[src/rtl/neuron_spi_ctrl.sv]
// Serial front-end for the grid neuron array: loads per-channel shadow registers over a
// 4-wire port, fires a timed trig pulse, captures dout_i and returns it on miso.
module neuron_spi_ctrl #(
  parameter int N_CH     = 1,
  parameter int DATA_W   = 8,
  parameter int TRIG_LEN = 4,
  parameter int CAP_DLY  = 16
) (
  input  logic                     clk,
  input  logic                     rst,
  input  logic                     sck,
  input  logic                     cs_n,
  input  logic                     mosi,
  output logic                     miso,
  output logic [N_CH*DATA_W-1:0]   din,
  output logic [N_CH*DATA_W-1:0]   win,
  output logic [N_CH*DATA_W-1:0]   bias,
  output logic [N_CH-1:0]          sign,
  output logic                     trig,
  input  logic [N_CH*DATA_W-1:0]   dout_i,
  output logic                     busy
);

  localparam int REC_W  = 3*DATA_W + 1;
  localparam int PAY_W  = N_CH*REC_W;
  localparam int RD_W   = N_CH*DATA_W;
  localparam int PCNT_W = $clog2(PAY_W + 1);
  localparam int TCNT_W = $clog2(CAP_DLY + 1);

  typedef enum logic [2:0] {
    ST_IDLE    = 3'd0,
    ST_CMD     = 3'd1,
    ST_PAYLOAD = 3'd2,
    ST_READ    = 3'd3,
    ST_DRAIN   = 3'd4
  } state_e;

  logic [2:0]        sck_sync_q, sck_sync_d;
  logic [2:0]        cs_sync_q, cs_sync_d;
  logic [1:0]        mosi_sync_q, mosi_sync_d;
  state_e            state_q, state_d;
  logic [6:0]        cmd_sh_q, cmd_sh_d;
  logic [2:0]        bit_cnt_q, bit_cnt_d;
  logic              trig_req_q, trig_req_d;
  logic [PAY_W-1:0]  pay_sh_q, pay_sh_d;
  logic [PCNT_W-1:0] pay_cnt_q, pay_cnt_d;
  logic              pay_ovf_q, pay_ovf_d;
  logic [RD_W-1:0]   rd_sh_q, rd_sh_d;
  logic [PAY_W-1:0]  shadow_q, shadow_d;
  logic [RD_W-1:0]   cap_q, cap_d;
  logic              trig_q, trig_d;
  logic              busy_q, busy_d;
  logic [TCNT_W-1:0] tcnt_q, tcnt_d;
  logic              miso_q, miso_d;

  logic       sck_rise_s, sck_fall_s, cs_rise_s, cs_fall_s, cs_low_s, mosi_bit_s;
  logic [7:0] cmd_s;
  logic       commit_ok_s;

  assign sck_rise_s  = sck_sync_q[1] & ~sck_sync_q[2];
  assign sck_fall_s  = ~sck_sync_q[1] & sck_sync_q[2];
  assign cs_rise_s   = cs_sync_q[1] & ~cs_sync_q[2];
  assign cs_fall_s   = ~cs_sync_q[1] & cs_sync_q[2];
  assign cs_low_s    = ~cs_sync_q[1];
  assign mosi_bit_s  = mosi_sync_q[1];
  assign cmd_s       = {cmd_sh_q, mosi_bit_s};
  assign commit_ok_s = (state_q == ST_PAYLOAD) && (pay_cnt_q == PCNT_W'(PAY_W)) && !pay_ovf_q;

  // Next-state logic for the frame FSM, shift paths, shadows and the trig/capture timer.
  always_comb begin
    sck_sync_d  = {sck_sync_q[1:0], sck};
    cs_sync_d   = {cs_sync_q[1:0], cs_n};
    mosi_sync_d = {mosi_sync_q[0], mosi};
    state_d     = state_q;
    cmd_sh_d    = cmd_sh_q;
    bit_cnt_d   = bit_cnt_q;
    trig_req_d  = trig_req_q;
    pay_sh_d    = pay_sh_q;
    pay_cnt_d   = pay_cnt_q;
    pay_ovf_d   = pay_ovf_q;
    rd_sh_d     = rd_sh_q;
    shadow_d    = shadow_q;
    cap_d       = cap_q;
    trig_d      = trig_q;
    busy_d      = busy_q;
    tcnt_d      = tcnt_q;
    miso_d      = 1'b0;

    case (state_q)
      ST_IDLE: begin
        if (cs_fall_s) begin
          state_d    = ST_CMD;
          bit_cnt_d  = 3'd0;
          trig_req_d = 1'b0;
          pay_cnt_d  = {PCNT_W{1'b0}};
          pay_ovf_d  = 1'b0;
        end else begin
          state_d = ST_IDLE;
        end
      end
      ST_CMD: begin
        if (sck_rise_s) begin
          cmd_sh_d  = cmd_s[6:0];
          bit_cnt_d = bit_cnt_q + 3'd1;
          if (bit_cnt_q == 3'd7) begin
            case (cmd_s)
              8'h01: state_d = ST_PAYLOAD;
              8'h03: begin
                state_d = ST_READ;
                rd_sh_d = cap_q;
              end
              8'h02: begin
                state_d    = ST_DRAIN;
                trig_req_d = 1'b1;
              end
              default: state_d = ST_DRAIN;
            endcase
          end else begin
            state_d = ST_CMD;
          end
        end else begin
          state_d = ST_CMD;
        end
      end
      ST_PAYLOAD: begin
        // Counter saturates at PAY_W; any further bit marks the frame as overlong.
        if (sck_rise_s) begin
          if (pay_cnt_q == PCNT_W'(PAY_W)) begin
            pay_ovf_d = 1'b1;
          end else begin
            pay_sh_d  = {pay_sh_q[PAY_W-2:0], mosi_bit_s};
            pay_cnt_d = pay_cnt_q + PCNT_W'(1);
          end
        end else begin
          pay_ovf_d = pay_ovf_q;
        end
      end
      ST_READ: begin
        if (sck_fall_s) begin
          rd_sh_d = rd_sh_q << 1;
        end else begin
          rd_sh_d = rd_sh_q;
        end
      end
      ST_DRAIN: state_d = ST_DRAIN;
      default:  state_d = ST_IDLE;
    endcase

    if (cs_rise_s) begin
      state_d = ST_IDLE;
      if (commit_ok_s) begin
        shadow_d = pay_sh_q;
      end else begin
        shadow_d = shadow_q;
      end
    end else begin
      shadow_d = shadow_q;
    end

    if (busy_q) begin
      tcnt_d = tcnt_q + TCNT_W'(1);
      trig_d = (tcnt_q < TCNT_W'(TRIG_LEN - 1));
      if (tcnt_q == TCNT_W'(CAP_DLY)) begin
        cap_d  = dout_i;
        busy_d = 1'b0;
        trig_d = 1'b0;
      end else begin
        busy_d = 1'b1;
      end
    end else if (cs_rise_s && (state_q == ST_DRAIN) && trig_req_q) begin
      trig_d = 1'b1;
      busy_d = 1'b1;
      tcnt_d = {TCNT_W{1'b0}};
    end else begin
      trig_d = 1'b0;
      busy_d = 1'b0;
    end

    if ((state_d == ST_READ) && cs_low_s) begin
      miso_d = rd_sh_d[RD_W-1];
    end else begin
      miso_d = 1'b0;
    end
  end

  // Pad synchronisers; pure pipelines, so they keep tracking the pins through reset.
  always_ff @(posedge clk) begin
    sck_sync_q  <= sck_sync_d;
    cs_sync_q   <= cs_sync_d;
    mosi_sync_q <= mosi_sync_d;
  end

  // Control and data state with synchronous reset; reset aborts any frame or pulse in flight.
  always_ff @(posedge clk) begin
    if (rst) begin
      state_q    <= ST_IDLE;
      cmd_sh_q   <= 7'd0;
      bit_cnt_q  <= 3'd0;
      trig_req_q <= 1'b0;
      pay_sh_q   <= {PAY_W{1'b0}};
      pay_cnt_q  <= {PCNT_W{1'b0}};
      pay_ovf_q  <= 1'b0;
      rd_sh_q    <= {RD_W{1'b0}};
      shadow_q   <= {PAY_W{1'b0}};
      cap_q      <= {RD_W{1'b0}};
      trig_q     <= 1'b0;
      busy_q     <= 1'b0;
      tcnt_q     <= {TCNT_W{1'b0}};
      miso_q     <= 1'b0;
    end else begin
      state_q    <= state_d;
      cmd_sh_q   <= cmd_sh_d;
      bit_cnt_q  <= bit_cnt_d;
      trig_req_q <= trig_req_d;
      pay_sh_q   <= pay_sh_d;
      pay_cnt_q  <= pay_cnt_d;
      pay_ovf_q  <= pay_ovf_d;
      rd_sh_q    <= rd_sh_d;
      shadow_q   <= shadow_d;
      cap_q      <= cap_d;
      trig_q     <= trig_d;
      busy_q     <= busy_d;
      tcnt_q     <= tcnt_d;
      miso_q     <= miso_d;
    end
  end

  for (genvar g = 0; g < N_CH; g++) begin : g_ch
    assign din[g*DATA_W +: DATA_W]  = shadow_q[g*REC_W +: DATA_W];
    assign win[g*DATA_W +: DATA_W]  = shadow_q[g*REC_W + DATA_W +: DATA_W];
    assign bias[g*DATA_W +: DATA_W] = shadow_q[g*REC_W + 2*DATA_W +: DATA_W];
    assign sign[g]                  = shadow_q[g*REC_W + 3*DATA_W];
  end

  assign trig = trig_q;
  assign busy = busy_q;
  assign miso = miso_q;

endmodule

[config.mk]
export PLATFORM = ihp-sg13g2
export DESIGN_NAME = neuron_spi_ctrl
export DESIGN_NICKNAME = d
export VERILOG_FILES = /design/src/rtl/neuron_spi_ctrl.sv
export SDC_FILE = /design/constraint.sdc
export NUM_CORES = 1
export LEC_CHECK = 0
export ABC_CLOCK_PERIOD_IN_PS = 1400
export BUFFER_PORTS_ARGS = -buffer_cell sg13g2_buf_2
export CAP_MARGIN = 5
export CORE_MARGIN = 20
export CORE_UTILIZATION = 40
export CTS_BUF_LIST = sg13g2_buf_16
export DETAILED_ROUTE_END_ITERATION = 8
export PLACE_DENSITY = 0.69
export SLEW_MARGIN = 5
export SYNTH_ARGS = -nofsm -noshare
export SYNTH_HDL_FRONTEND = slang
export SYNTH_SLANG_ARGS = --single-unit
[constraint.sdc]
create_clock -name clk -period 1.4 [get_ports clk]
set_input_delay 0 -clock clk [delete_from_list [all_inputs] [get_ports clk]]
set_output_delay 0 -clock clk [all_outputs]
set_load 0.05 [all_outputs]
# == After elaboration in Yosys (flattened, before gate mapping) ==
# Cells that the tools add are included.
# op_classes
add_sub_neg,3
n_lt_le_gt_ge,1
eq_ne,20
mux,33
bitwise,10
reduce_logical,22
# op_table
operator,count
2-to-1 mux 8 bit,4
2-to-1 mux 5 bit,5
"== test 8 x 2 -> 1 bit, second input constant",2
case mux 8 bit (2 select lines),1
2-to-1 mux 3 bit,5
2-to-1 mux 1 bit,12
"!= test 2 bit, second input constant",6
case mux 3 bit (2 select lines),2
case mux 3 bit (4 select lines),1
"adder 5 x 1 -> 5 bit, second input constant",2
"== test 5 bit, second input constant",2
case mux 5 bit (2 select lines),1
AND reduction 5 bit,2
"== test 3 x 2 -> 1 bit, second input constant",3
"== test 8 x 1 -> 1 bit, second input constant",1
AND reduction 4 bit,2
nonzero test 2 bit,4
"== test 3 bit, second input constant",2
"!= test 2 x 1 -> 1 bit, second input constant",3
NOT 1 bit,6
AND reduction 2 bit,3
AND reduction 3 bit,2
logical AND 1 bit,5
"< comparator 5 x 2 -> 1 bit, second input constant",1
other kinds (7),12
# totals
register_bits,102
output_inout_bits,28
wordCells,107

# == Logic depth before layout (Yosys ltp) ==
# Gate-level depths: netlist of run 1.
# logic_depth
ltp_word,10
depth_mapped,8
mapped_depth_nobuf,5

# == Least setup slack after synthesis of run 1 ==
# Ideal clock, no wire load.
# synth_timing
path_type,reg2reg
start,reg state_q[1]
end,reg shadow_q[10]
setup_time_ns,0.128
arrival_ns,1.022
slack_ns,0.250
stages_incl_launch_ff,8
n_path_buf,2
synth_period_minus_slack_ns,1.150
path_cell_list,dfrbpq_1 > buf_16 > nand2b_2 > or4_1 > nor2_2 > buf_8 > nand2_2 > a21oi_2
# synth_between
elab_chain_len,4
# synth_rtl
element,line_no,rtl
from (decl),41,"state_e state_q, state_d;"
from (signal assigned),211,state_q <= state_d;
== test 3 x 2 -> 1 bit,67,assign commit_ok_s = (state_q == ST_PAYLOAD) && (pay_cnt_q == PCNT_W'(PAY_W)) && !pay_ovf_q;
logical AND 1 bit (2 in a row),67,
AND reduction 2 bit (no line),-,
to (signal assigned),204,shadow_q <= {PAY_W{1'b0}};
to (signal assigned),219,shadow_q <= shadow_d;
to (decl),49,"logic [PAY_W-1:0] shadow_q, shadow_d;"
# Every way passes these cells.
# A chain may end at the register's enable or synchronous reset.

# == Final worst setup path of run 1 ==
# layout_timing
start,reg state_q[1]
end,reg shadow_q[3]
# Same word-level chain as after synthesis.

==> out/qor.yml, run 1 <==
global_route:
  grt_pass1_wl_um: 21570
  grt.total_usage_pct: 5.367
  grt.overflow.total: 0
  grt_max_degree: 17
  grt_pass1_vias: 3604
  antenna_found_initial: 0
worst_setup_path:
  cp_data_arrival_time_ns: 1.37
  cp-start-kind: "register"
  cp_data_required_time_ns: 1.49
  worstSetupPathType: "reg -> reg"
  crit_slowest_cell: "or4_1"
  ff2ff_setup_slack_ns: 0.12
  max_stage_delay_ns: 0.27
  crit_path_end_kind: "register"
  path_max_fanout: 8
  rr_worst_depth: 6
  path_cells: "nand2b_2 > or4_1 > nor2_2 > buf_2 > nand2_1 > a21oi_1"
routing:
  dr_wl_metal3_um: 5217
  drtAntennaViolNets: 0
  num_vias: 3478
  dr.pass1.iters: 4
  drc: 0
  wl_per_cell_um: 19.63
  drt_iter0_markers: 110
  wl_metal2_um: 7495
  via_per_inst: 5.278
  wl_um: 12930
  dr_wl_metal4_um: 220
clock_tree:
  clk_pin_slew_worst_paths_ns: 0.03
  clock_latency_ns: 0.23
  cts_root_buf: "buf_16"
  cts_tree: "done"
  h-tree-depth: 4
  cts_made_buffers: 17
  ctsLongestPathBuffers: 2
  cts.sinks: 102
floorplan:
  std_cell_rows: 38
  core_mm2: 0.02096
  ios: 41
  fp.dieArea_mm2: 0.03477
  die_h_um: 186.5
  tap-cell-count: 0
  initial_utilization_pct: 40.94
  die_x_um: 186.5
cells_and_area:
  antenna_cells: 0
  layout.nets: 664
  drive_gt1_share_pct: 17.30
  area_growth_pct: 22.88
yosys:
  ys_types: 34
  synth_compound_area_share_pct: 12.39
  syn_area_mm2: 0.008580
  synth_mux_area_share_pct: 1.903
  syn_inst: 471
  yosysWarnings: 1
  synth_seq_area_share_pct: 58.24
  synth_xor_area_share_pct: 0
  yosys.area_share.simple_pct: 22.84
  synth_comb_area_leader: "simple AND/OR/NAND/NOR gates"
  ys_ff_latch: 102
  syn_avg_cell_area_um2: 18.22
min_path:
  min_path_type: "in -> reg"
  hold_depth: 3
outcome:
  status: "complete, but fails checks"
  violations: "fanout limit"
timing:
  tns_ns: 0
  setup_viol: 0
  drv_fanout: 1
  worst_slack_ns: 0.1207
  skew_ns: 0.01666
  fin_crit_sh_pct: 91.38
  min_period_ns: 1.279
  rsz0062_at_grt: "false"
  relSlewSlack_pct: 88.66
  fmax_mhz: 781.7
  finalMaxSlewViolations: 0
  worst_pin_slew_ns: 0.2843
  hold_viol_final: 0
run:
  drv_cap: 0
power:
  p_leak_nw: 699.6
  p_per_area_mw_per_mm2: 635.4
  swShare_pct: 14.03
  p_switching_uw: 940.0
  power_frac_comb_pct: 1.7
  vdd_drop_max_mv: 5.941
  clkPwrFrac_pct: 39.2
  seqPwrFrac_pct: 59.1
  p_int_mw: 5.759
placed_design:
  place_ws_ns: 0.1249
  portBuffers: 40
  dpl.hpwl_um: 10000
  gp_congestion: 0.4908
[power by group through the flow]
stage / sequential (mW) / clock [mW] / combinational, mW
5_1_grt: 3.96 / 2.77 / 0.130
6_report: 3.96 / 2.62 / 0.113
3_3_place_gp: 3.99 / 0 / 0.101
2_1_floorplan: 3.99 / 0 / 0.0711
3_5_place_dp: 3.99 / 0 / 0.101
4_1_cts: 3.96 / 2.68 / 0.109
[final timing paths]
path	from	endpoint
worst min register to register	mosi_sync_q[0]	mosi_sync_q[1]
worst max-delay path	state_q[1]	shadow_q[3]
worst min-delay path	dout_i[0]	cap_q[0]
worst max register to register	state_q[1]	shadow_q[3]
[cells in the final DEF, fill, tap and decap left out]
cell           count
a21o_1             1
a21oi_1           62
a21oi_2           20
a22oi_1            9
and2_1            14
and3_1             2
and4_1             3
buf_1             37
buf_16            17
buf_2             46
dfrbpq_1         102
dlygate4sd3_1      4
inv_1             18
mux2_1             9
nand2_1          111
nand2_2           20
nand2b_1           5
nand2b_2           3
nand3_1            3
nand3b_1           7
nand4_1            2
nor2_1            19
nor2_2             1
nor2b_1            3
nor2b_2            1
nor3_1            11
nor3_2             3
nor4_1             5
nor4_2             3
o21ai_1           11
or2_1              3
or4_1              2
tiehi            102
[final cells by class]
class | instances | area, µm²
Fill cell | 1203 | 10420
Multi-Input combinational cell | 333 | 3186
Sequential cell | 102 | 4997
Clock buffer | 17 | 771.1
Inverter | 8 | 43.55
Timing Repair Buffer | 87 | 751.2
Tie cell | 102 | 740.3
Clock inverter | 10 | 54.43
[sequential cells by signal (all words and copies together) (netlist names), 2 cells and up]
signal / flops
bit_cnt_q: 3
cap_q: 8
cmd_sh_q: 7
cs_sync_q: 3
mosi_sync_q: 2
pay_cnt_q: 5
pay_sh_q: 25
rd_sh_q: 8
sck_sync_q: 3
shadow_q: 25
state_q: 3
tcnt_q: 5
[per-layer routing]
metal   GRT usage, %  part of all wire (%)  vias up
Metal2         14.35                    58     1504
Metal1             -                     -     1935
Metal3         7.854                    40       39
Metal5             0                     0        -
Metal4             0                   1.7        0
[cells by family (layout without fill, tap and decap cells)]
kind of cell,count (synthesis),after routing
other cells,1,102
buf+inv,35,122
flops,102,102
simple gates,221,221
compound gates,103,103
mux,9,9
[critical path, delay by kind of cell, from the launching register on]
kind | cells | cell delay, ns
buffers and inverters | 1 | 0.19
flip-flops | 1 | 0.25
AO/OA/AOI/OAI | 1 | 0.08
AND/OR/NAND/NOR | 4 | 0.65
[through the flow]
step / std cells / hold WS [ns] / cell area [µm²] / utilization [%] / power [mW]
floorplan: 572 / 0.03223 / 9313 / - / 4.062
global placement: 628 / 0.09128 / 9653 / 46.05 / 4.094
detailed placement: 628 / 0.09144 / 9653 / 46.05 / 4.096
CTS: 659 / 0.02286 / 10540 / 50.30 / 6.749
global route: 659 / 0.03302 / 10540 / 50.30 / 6.860
finish: 659 / 0.04637 / 10540 / 50.30 / 6.700
[repair_timing]
item	4_1_cts	5_1_grt
setup buffers	0	0
endpoints found under the setup margin	0	0
hold buffers	4	0
resized for setup	0	0
hold endpoints to repair	5	0
[cells in the mapped netlist, drive strengths merged]
cell type,count,share of area [%]
inv,8,0.51
and4,3,0.51
a21oi,82,9.9
buf,27,4.0
nor3,14,1.7
nor2,20,1.7
and3,2,0.30
nor4,8,1.4
a22oi,9,1.1
or2,3,0.32
a21o,1,0.15
or4,2,0.34
mux2,9,1.9
nor2b,4,0.47
dfrbpq,102,58
and2,14,1.5
nand2,131,12
tiehi,1,0.085
nand2b,8,1.0
o21ai,11,1.2
nand3b,7,1.0
nand4,2,0.25
nand3,3,0.32
Note: power is estimated with default switching activity, not from simulation.
==> run 2: changes to the inputs <==
--- a/config.mk
+++ b/config.mk
@@ -5,6 +5,7 @@
 export SDC_FILE = /design/constraint.sdc
 export NUM_CORES = 1
 export LEC_CHECK = 0
+export ABC_AREA = 1
 export ABC_CLOCK_PERIOD_IN_PS = 1400
 export BUFFER_PORTS_ARGS = -buffer_cell sg13g2_buf_2
 export CAP_MARGIN = 5
@@ -12,7 +13,7 @@
 export CORE_UTILIZATION = 40
 export CTS_BUF_LIST = sg13g2_buf_16
 export DETAILED_ROUTE_END_ITERATION = 8
-export PLACE_DENSITY = 0.69
+export PLACE_DENSITY = 0.6
 export SLEW_MARGIN = 5
 export SYNTH_ARGS = -nofsm -noshare
 export SYNTH_HDL_FRONTEND = slang
==> out/qor.yml, run 2 <==
timing:
  drv_fanout: 1
  relSlewSlack_pct: 88.92
  rsz0062_at_grt: "false"
  setup_viol: 0
  worst_pin_slew_ns: 0.2778
  hold_viol_final: 0
  worst_slack_ns: 0.1262
  fmax_mhz: 785.0
  fin_crit_sh_pct: 90.99
  skew_ns: 0.005864
  min_period_ns: 1.274
  tns_ns: 0
  finalMaxSlewViolations: 0
  hold_ws_ns: 0.01723
yosys:
  syn_area_mm2: 0.008588
  synth_top_area_cell: "dfrbpq_1"
  synth_mux_area_share_pct: 0
  synth_xor_area_share_pct: 0.1690
  syn_avg_cell_area_um2: 17.38
  yosys.area_share.simple_pct: 21.70
  ys_top_cells_by_area: "dfrbpq_1, a21oi_1, nor2_2"
  ys_types: 26
  syn_inst: 494
  synth.top_cell.area_share_pct: 58.19
  ys_ff_latch: 102
  ys_top_cells_by_count: "dfrbpq_1, a21oi_1, inv_1"
  dominantRegCellSynth: "dfrbpq_1"
  synth_seq_area_share_pct: 58.19
  synth_compound_area_share_pct: 12.53
  synth_comb_area_leader: "simple AND/OR/NAND/NOR gates"
  yosysMostFrequentCell: "dfrbpq_1"
  yosysWarnings: 1
routing:
  wl_per_cell_um: 19.48
  dr_wl_metal3_um: 5433
  wl_metal2_um: 7699
  num_vias: 3538
  wl_um: 13380
  drc: 0
  drt_iter0_markers: 102
  dr.pass1.iters: 4
  drtAntennaViolNets: 0
  top_layer_used: "Metal4"
  via_per_inst: 5.150
  dr_wl_metal4_um: 249
worst_setup_path:
  critical_path_depth: 8
  ff2ff_setup_slack_ns: 0.13
  reg2reg_to: "shadow_q[16]"
  rr_worst_depth: 8
  cp_data_required_time_ns: 1.49
  crit_end: "shadow_q[16]"
  path_cells: "nand2_2 > nor2_2 > nand3_1 > nor2_2 > nand2_2 > buf_1 > nor2_2 > nor3_2"
  r2r-start: "pay_cnt_q[0]"
  timing.critical_path.mode_cell: "nor2_2"
  cp-start-kind: "register"
  path_buf_inv: 1
  crit_slowest_cell: "buf_1"
  max_stage_delay_ns: 0.24
  cp-startpoint: "pay_cnt_q[0]"
  cp_data_arrival_time_ns: 1.36
  path_max_fanout: 8
  crit_path_end_kind: "register"
  worstSetupPathType: "reg -> reg"
  path_delay_family: "simple AND/OR/NAND/NOR gates"
floorplan:
  std_cell_rows: 38
  die_x_um: 186.5
  fp.dieArea_mm2: 0.03479
  core_mm2: 0.02096
  die_h_um: 186.5
  ios: 41
  initial_utilization_pct: 40.97
  tap-cell-count: 0
global_route:
  grt_max_degree: 17
  grt_pass1_vias: 3587
  grt_pass1_wl_um: 21690
  grt.total_usage_pct: 5.476
  grt.overflow.total: 0
  antenna_found_initial: 0
placed_design:
  dp_cells: 651
  gp_congestion: 0.4805
  place_ws_ns: 0.1362
  portBuffers: 40
  dpl.hpwl_um: 10290
cells_and_area:
  area_growth_pct: 24.28
  most-common-layout-cells: "dfrbpq_1, tiehi, a21oi_1"
  layout.cells.non_filler: 687
  antenna_cells: 0
  reg.largest.list: "pay_sh_q x25, shadow_q x25"
  drive_gt1_share_pct: 20.09
  layout.nets: 692
clock_tree:
  cts_tree: "done"
  ctsLongestPathBuffers: 2
  h-tree-depth: 4
  cts_root_buf: "buf_16"
  cts_made_buffers: 17
  clk_pin_slew_worst_paths_ns: 0.03
  clock_latency_ns: 0.22
  cts.sinks: 102
  hold_buffers: 9
  cts_setup_buffers: 0
  cts_resized: 0
outcome:
  status: "complete, but fails checks"
  violations: "fanout limit"
run:
  drv_cap: 0
power:
  p_per_area_mw_per_mm2: 631.4
  p_leak_nw: 696.8
  power_mw: 6.739
  vdd_drop_max_mv: 12.76
min_path:
  min_path_type: "in -> reg"
  min_from: "dout_i[6]"
run 2: worst min path at each step:
stage	cells past startpoint	slack [ns]	to
after global routing	3	0.008	cap_q[4]
after floorplan	0	0.03	cs_sync_q[0]
after CTS	3	0.0002	cap_q[6]
after detailed placement	1	0.09	mosi_sync_q[0]
final	3	0.02	cap_q[6]
after global placement	1	0.09	mosi_sync_q[0]
run 2: cell families (layout without fill, tap and decap cells):
kind of cell    Yosys count  count (layout)
flops                   102             102
other cells               1             102
xor+xnor                  1               1
buf+inv                  79             171
simple gates            193             193
compound gates          118             118
run 2: layer usage:
| metal | GRT usage, % | vias up |
|---|---|---|
| Metal1 | - | 1981 |
| Metal5 | 0 | - |
| Metal4 | 0.1046 | 0 |
| Metal2 | 14.50 | 1520 |
| Metal3 | 8.047 | 37 |
run 2: worst min-delay path, stage by stage:
cell and delay [ns]:
buf_2 0.05, o21ai_1 0.07, a21oi_1 0.04
run 2: power breakdown:
part	total, mW	switching [mW]	internal, mW
registers	3.97	0.00724	3.96
clock network	2.62	0.848	1.77
logic	0.146	0.100	0.0464
run 2: final cells by class:
| type | count | area [µm²] |
|---|---|---|
| multi-input cells | 312 | 2954 |
| clock inverters | 10 | 54.43 |
| tie cells | 102 | 740.3 |
| flip-flops and latches | 102 | 4997 |
| fillers | 1210 | 10290 |
| clock buffers | 17 | 771.1 |
| inverters | 57 | 339.3 |
| repair buffers | 87 | 816.5 |
run 2: metrics by stage:
step	area, µm²	util [%]
final	10670	50.92
after global placement	9700	46.28
after detailed placement	9700	46.28
after global routing	10670	50.92
after CTS	10670	50.92
after floorplan	9321	-
==> run 3: changes to the inputs <==
--- a/config.mk
+++ b/config.mk
@@ -9,6 +9,7 @@
 export ABC_CLOCK_PERIOD_IN_PS = 1400
 export BUFFER_PORTS_ARGS = -buffer_cell sg13g2_buf_2
 export CAP_MARGIN = 5
+export CORE_ASPECT_RATIO = 1.1
 export CORE_MARGIN = 20
 export CORE_UTILIZATION = 40
 export CTS_BUF_LIST = sg13g2_buf_16
==> out/qor.yml, run 3 (synthesized netlist as in run 2, its figures left out) <==
timing:
  finalMaxSlewViolations: 0
  min_period_ns: 1.266
  hold_ws_ns: 0.1925
  fin_crit_sh_pct: 90.44
  drv_fanout: 1
  tns_ns: 0
  rsz0062_at_grt: "false"
  worst_pin_slew_ns: 0.3154
  hold_viol_final: 0
  fmax_mhz: 789.8
  skew_ns: 0.006290
  setup_viol: 0
  relSlewSlack_pct: 87.42
routing:
  wl_per_cell_um: 19.44
  drtAntennaViolNets: 0
  dr.pass1.iters: 4
  via_per_inst: 5.143
  dr_wl_metal4_um: 196
  drt_iter0_markers: 145
  dr_wl_metal3_um: 5404
  wl_um: 13410
  num_vias: 3549
  wl_metal2_um: 7809
  drc: 0
  top_layer_used: "Metal4"
global_route:
  grt.overflow.total: 0
  grt_max_degree: 17
  grt.total_usage_pct: 5.402
  grt_pass1_wl_um: 21740
  antenna_found_initial: 0
  grt_pass1_vias: 3655
floorplan:
  die_x_um: 179.7
  die_h_um: 193.7
  initial_utilization_pct: 41.85
  fp.dieArea_mm2: 0.03480
  std_cell_rows: 39
  core_mm2: 0.02052
  tap-cell-count: 0
  ios: 41
cells_and_area:
  area_growth_pct: 24.87
  fillCellCount: 1175
  reg.largest.list: "pay_sh_q x25, shadow_q x25"
  antenna_cells: 0
  final_area_mm2: 0.01072
  drive_gt1_share_pct: 20.43
  most-common-layout-cells: "dfrbpq_1, tiehi, a21oi_1"
  layout.nets: 695
power:
  p_int_mw: 5.789
  power_frac_comb_pct: 2.3
  clkPwrFrac_pct: 38.9
  p_leak_nw: 665.6
  p_switching_uw: 958.7
  power_mw: 6.748
  swShare_pct: 14.21
  vdd_drop_max_mv: 8.574
  p_per_area_mw_per_mm2: 629.3
  seqPwrFrac_pct: 58.8
outcome:
  status: "complete, but fails checks"
  violations: "fanout limit"
clock_tree:
  cts.sinks: 102
  clk_pin_slew_worst_paths_ns: 0.03
  clock_latency_ns: 0.21
  cts_root_buf: "buf_16"
  cts_tree: "done"
  cts_made_buffers: 17
  ctsLongestPathBuffers: 2
  h-tree-depth: 4
worst_setup_path:
  worstSetupPathType: "reg -> reg"
  crit_slowest_cell: "dfrbpq_1"
  cp_data_required_time_ns: 1.49
  path_delay_family: "simple AND/OR/NAND/NOR gates"
  cp-start-kind: "register"
  ff2ff_setup_slack_ns: 0.13
  cp_data_arrival_time_ns: 1.36
  crit_path_end_kind: "register"
  max_stage_delay_ns: 0.21
  path_buf_inv: 2
  timing.critical_path.mode_cell: "nor2_2"
  path_cells: "nand2_2 > nor2_2 > nand3_1 > nor2_2 > nand2_2 > buf_4 > buf_4 > nor2_2 > nor3_2"
  path_max_fanout: 8
min_path:
  min_path_type: "reg -> reg"
placed_design:
  portBuffers: 40
  dpl.hpwl_um: 10160
  gp_congestion: 0.4856
  placed_area_mm2: 0.009700
run:
  drv_cap: 0
run 3: routing by layer:
metal   vias up  GRT usage, %
Metal4        0             0
Metal3       50         7.845
Metal2     1518         14.48
Metal1     1981             -
Metal5        -             0
run 3: per-stage QoR:
step                utilization, %  worst slack [ns]  cells
floorplan                        -            0.3260    595
global placement             47.27            0.1606    651
detailed placement           47.27            0.1095    651
CTS                          52.25            0.1090    690
global route                 52.25           0.02178    690
finish                       52.25            0.1339    690
run 3: power by group through the flow:
stage	registers, mW	clock network, mW	logic [mW]
finish	3.97	2.62	0.154
CTS	3.97	2.69	0.150
global route	3.97	2.78	0.176
detailed placement	4.00	0	0.129
floorplan	4.00	0	0.0904
global placement	4.00	0	0.127
run 3: final cells by class:
type | count | area [µm²] | area share [%]
Sequential cell | 102 | 4997 | 46.60
Tie cell | 102 | 740.3 | 6.904
Multi-Input combinational cell | 312 | 2954 | 27.55
Clock buffer | 17 | 771.1 | 7.191
Timing Repair Buffer | 90 | 867.3 | 8.088
Inverter | 57 | 339.3 | 3.164
Clock inverter | 10 | 54.43 | 0.5076
run 3: timing repair:
item	in CTS	in global routing
endpoints found under the hold margin	15	0
setup endpoints to repair	0	1
gates resized for setup	0	1
hold buffers	12	0
setup buffers	0	0
run 3: path summary, 6_finish.rpt:
check / startpoint / end / cells past startpoint
worst max-delay path: pay_cnt_q[0] / shadow_q[9] / 9
worst min-delay path: mosi_sync_q[0] / mosi_sync_q[1] / 0
worst max register to register: pay_cnt_q[0] / shadow_q[9] / 9
worst min register to register: mosi_sync_q[0] / mosi_sync_q[1] / 0
run 3: worst register-to-register path, stage by stage (launching register included):
cell and delay [ns]:
dfrbpq_1 0.21, nand2_2 0.08, nor2_2 0.05, nand3_1 0.15, nor2_2 0.11, nand2_2 0.18, buf_4 0.15, buf_4 0.11
nor2_2 0.06, nor3_2 0.04
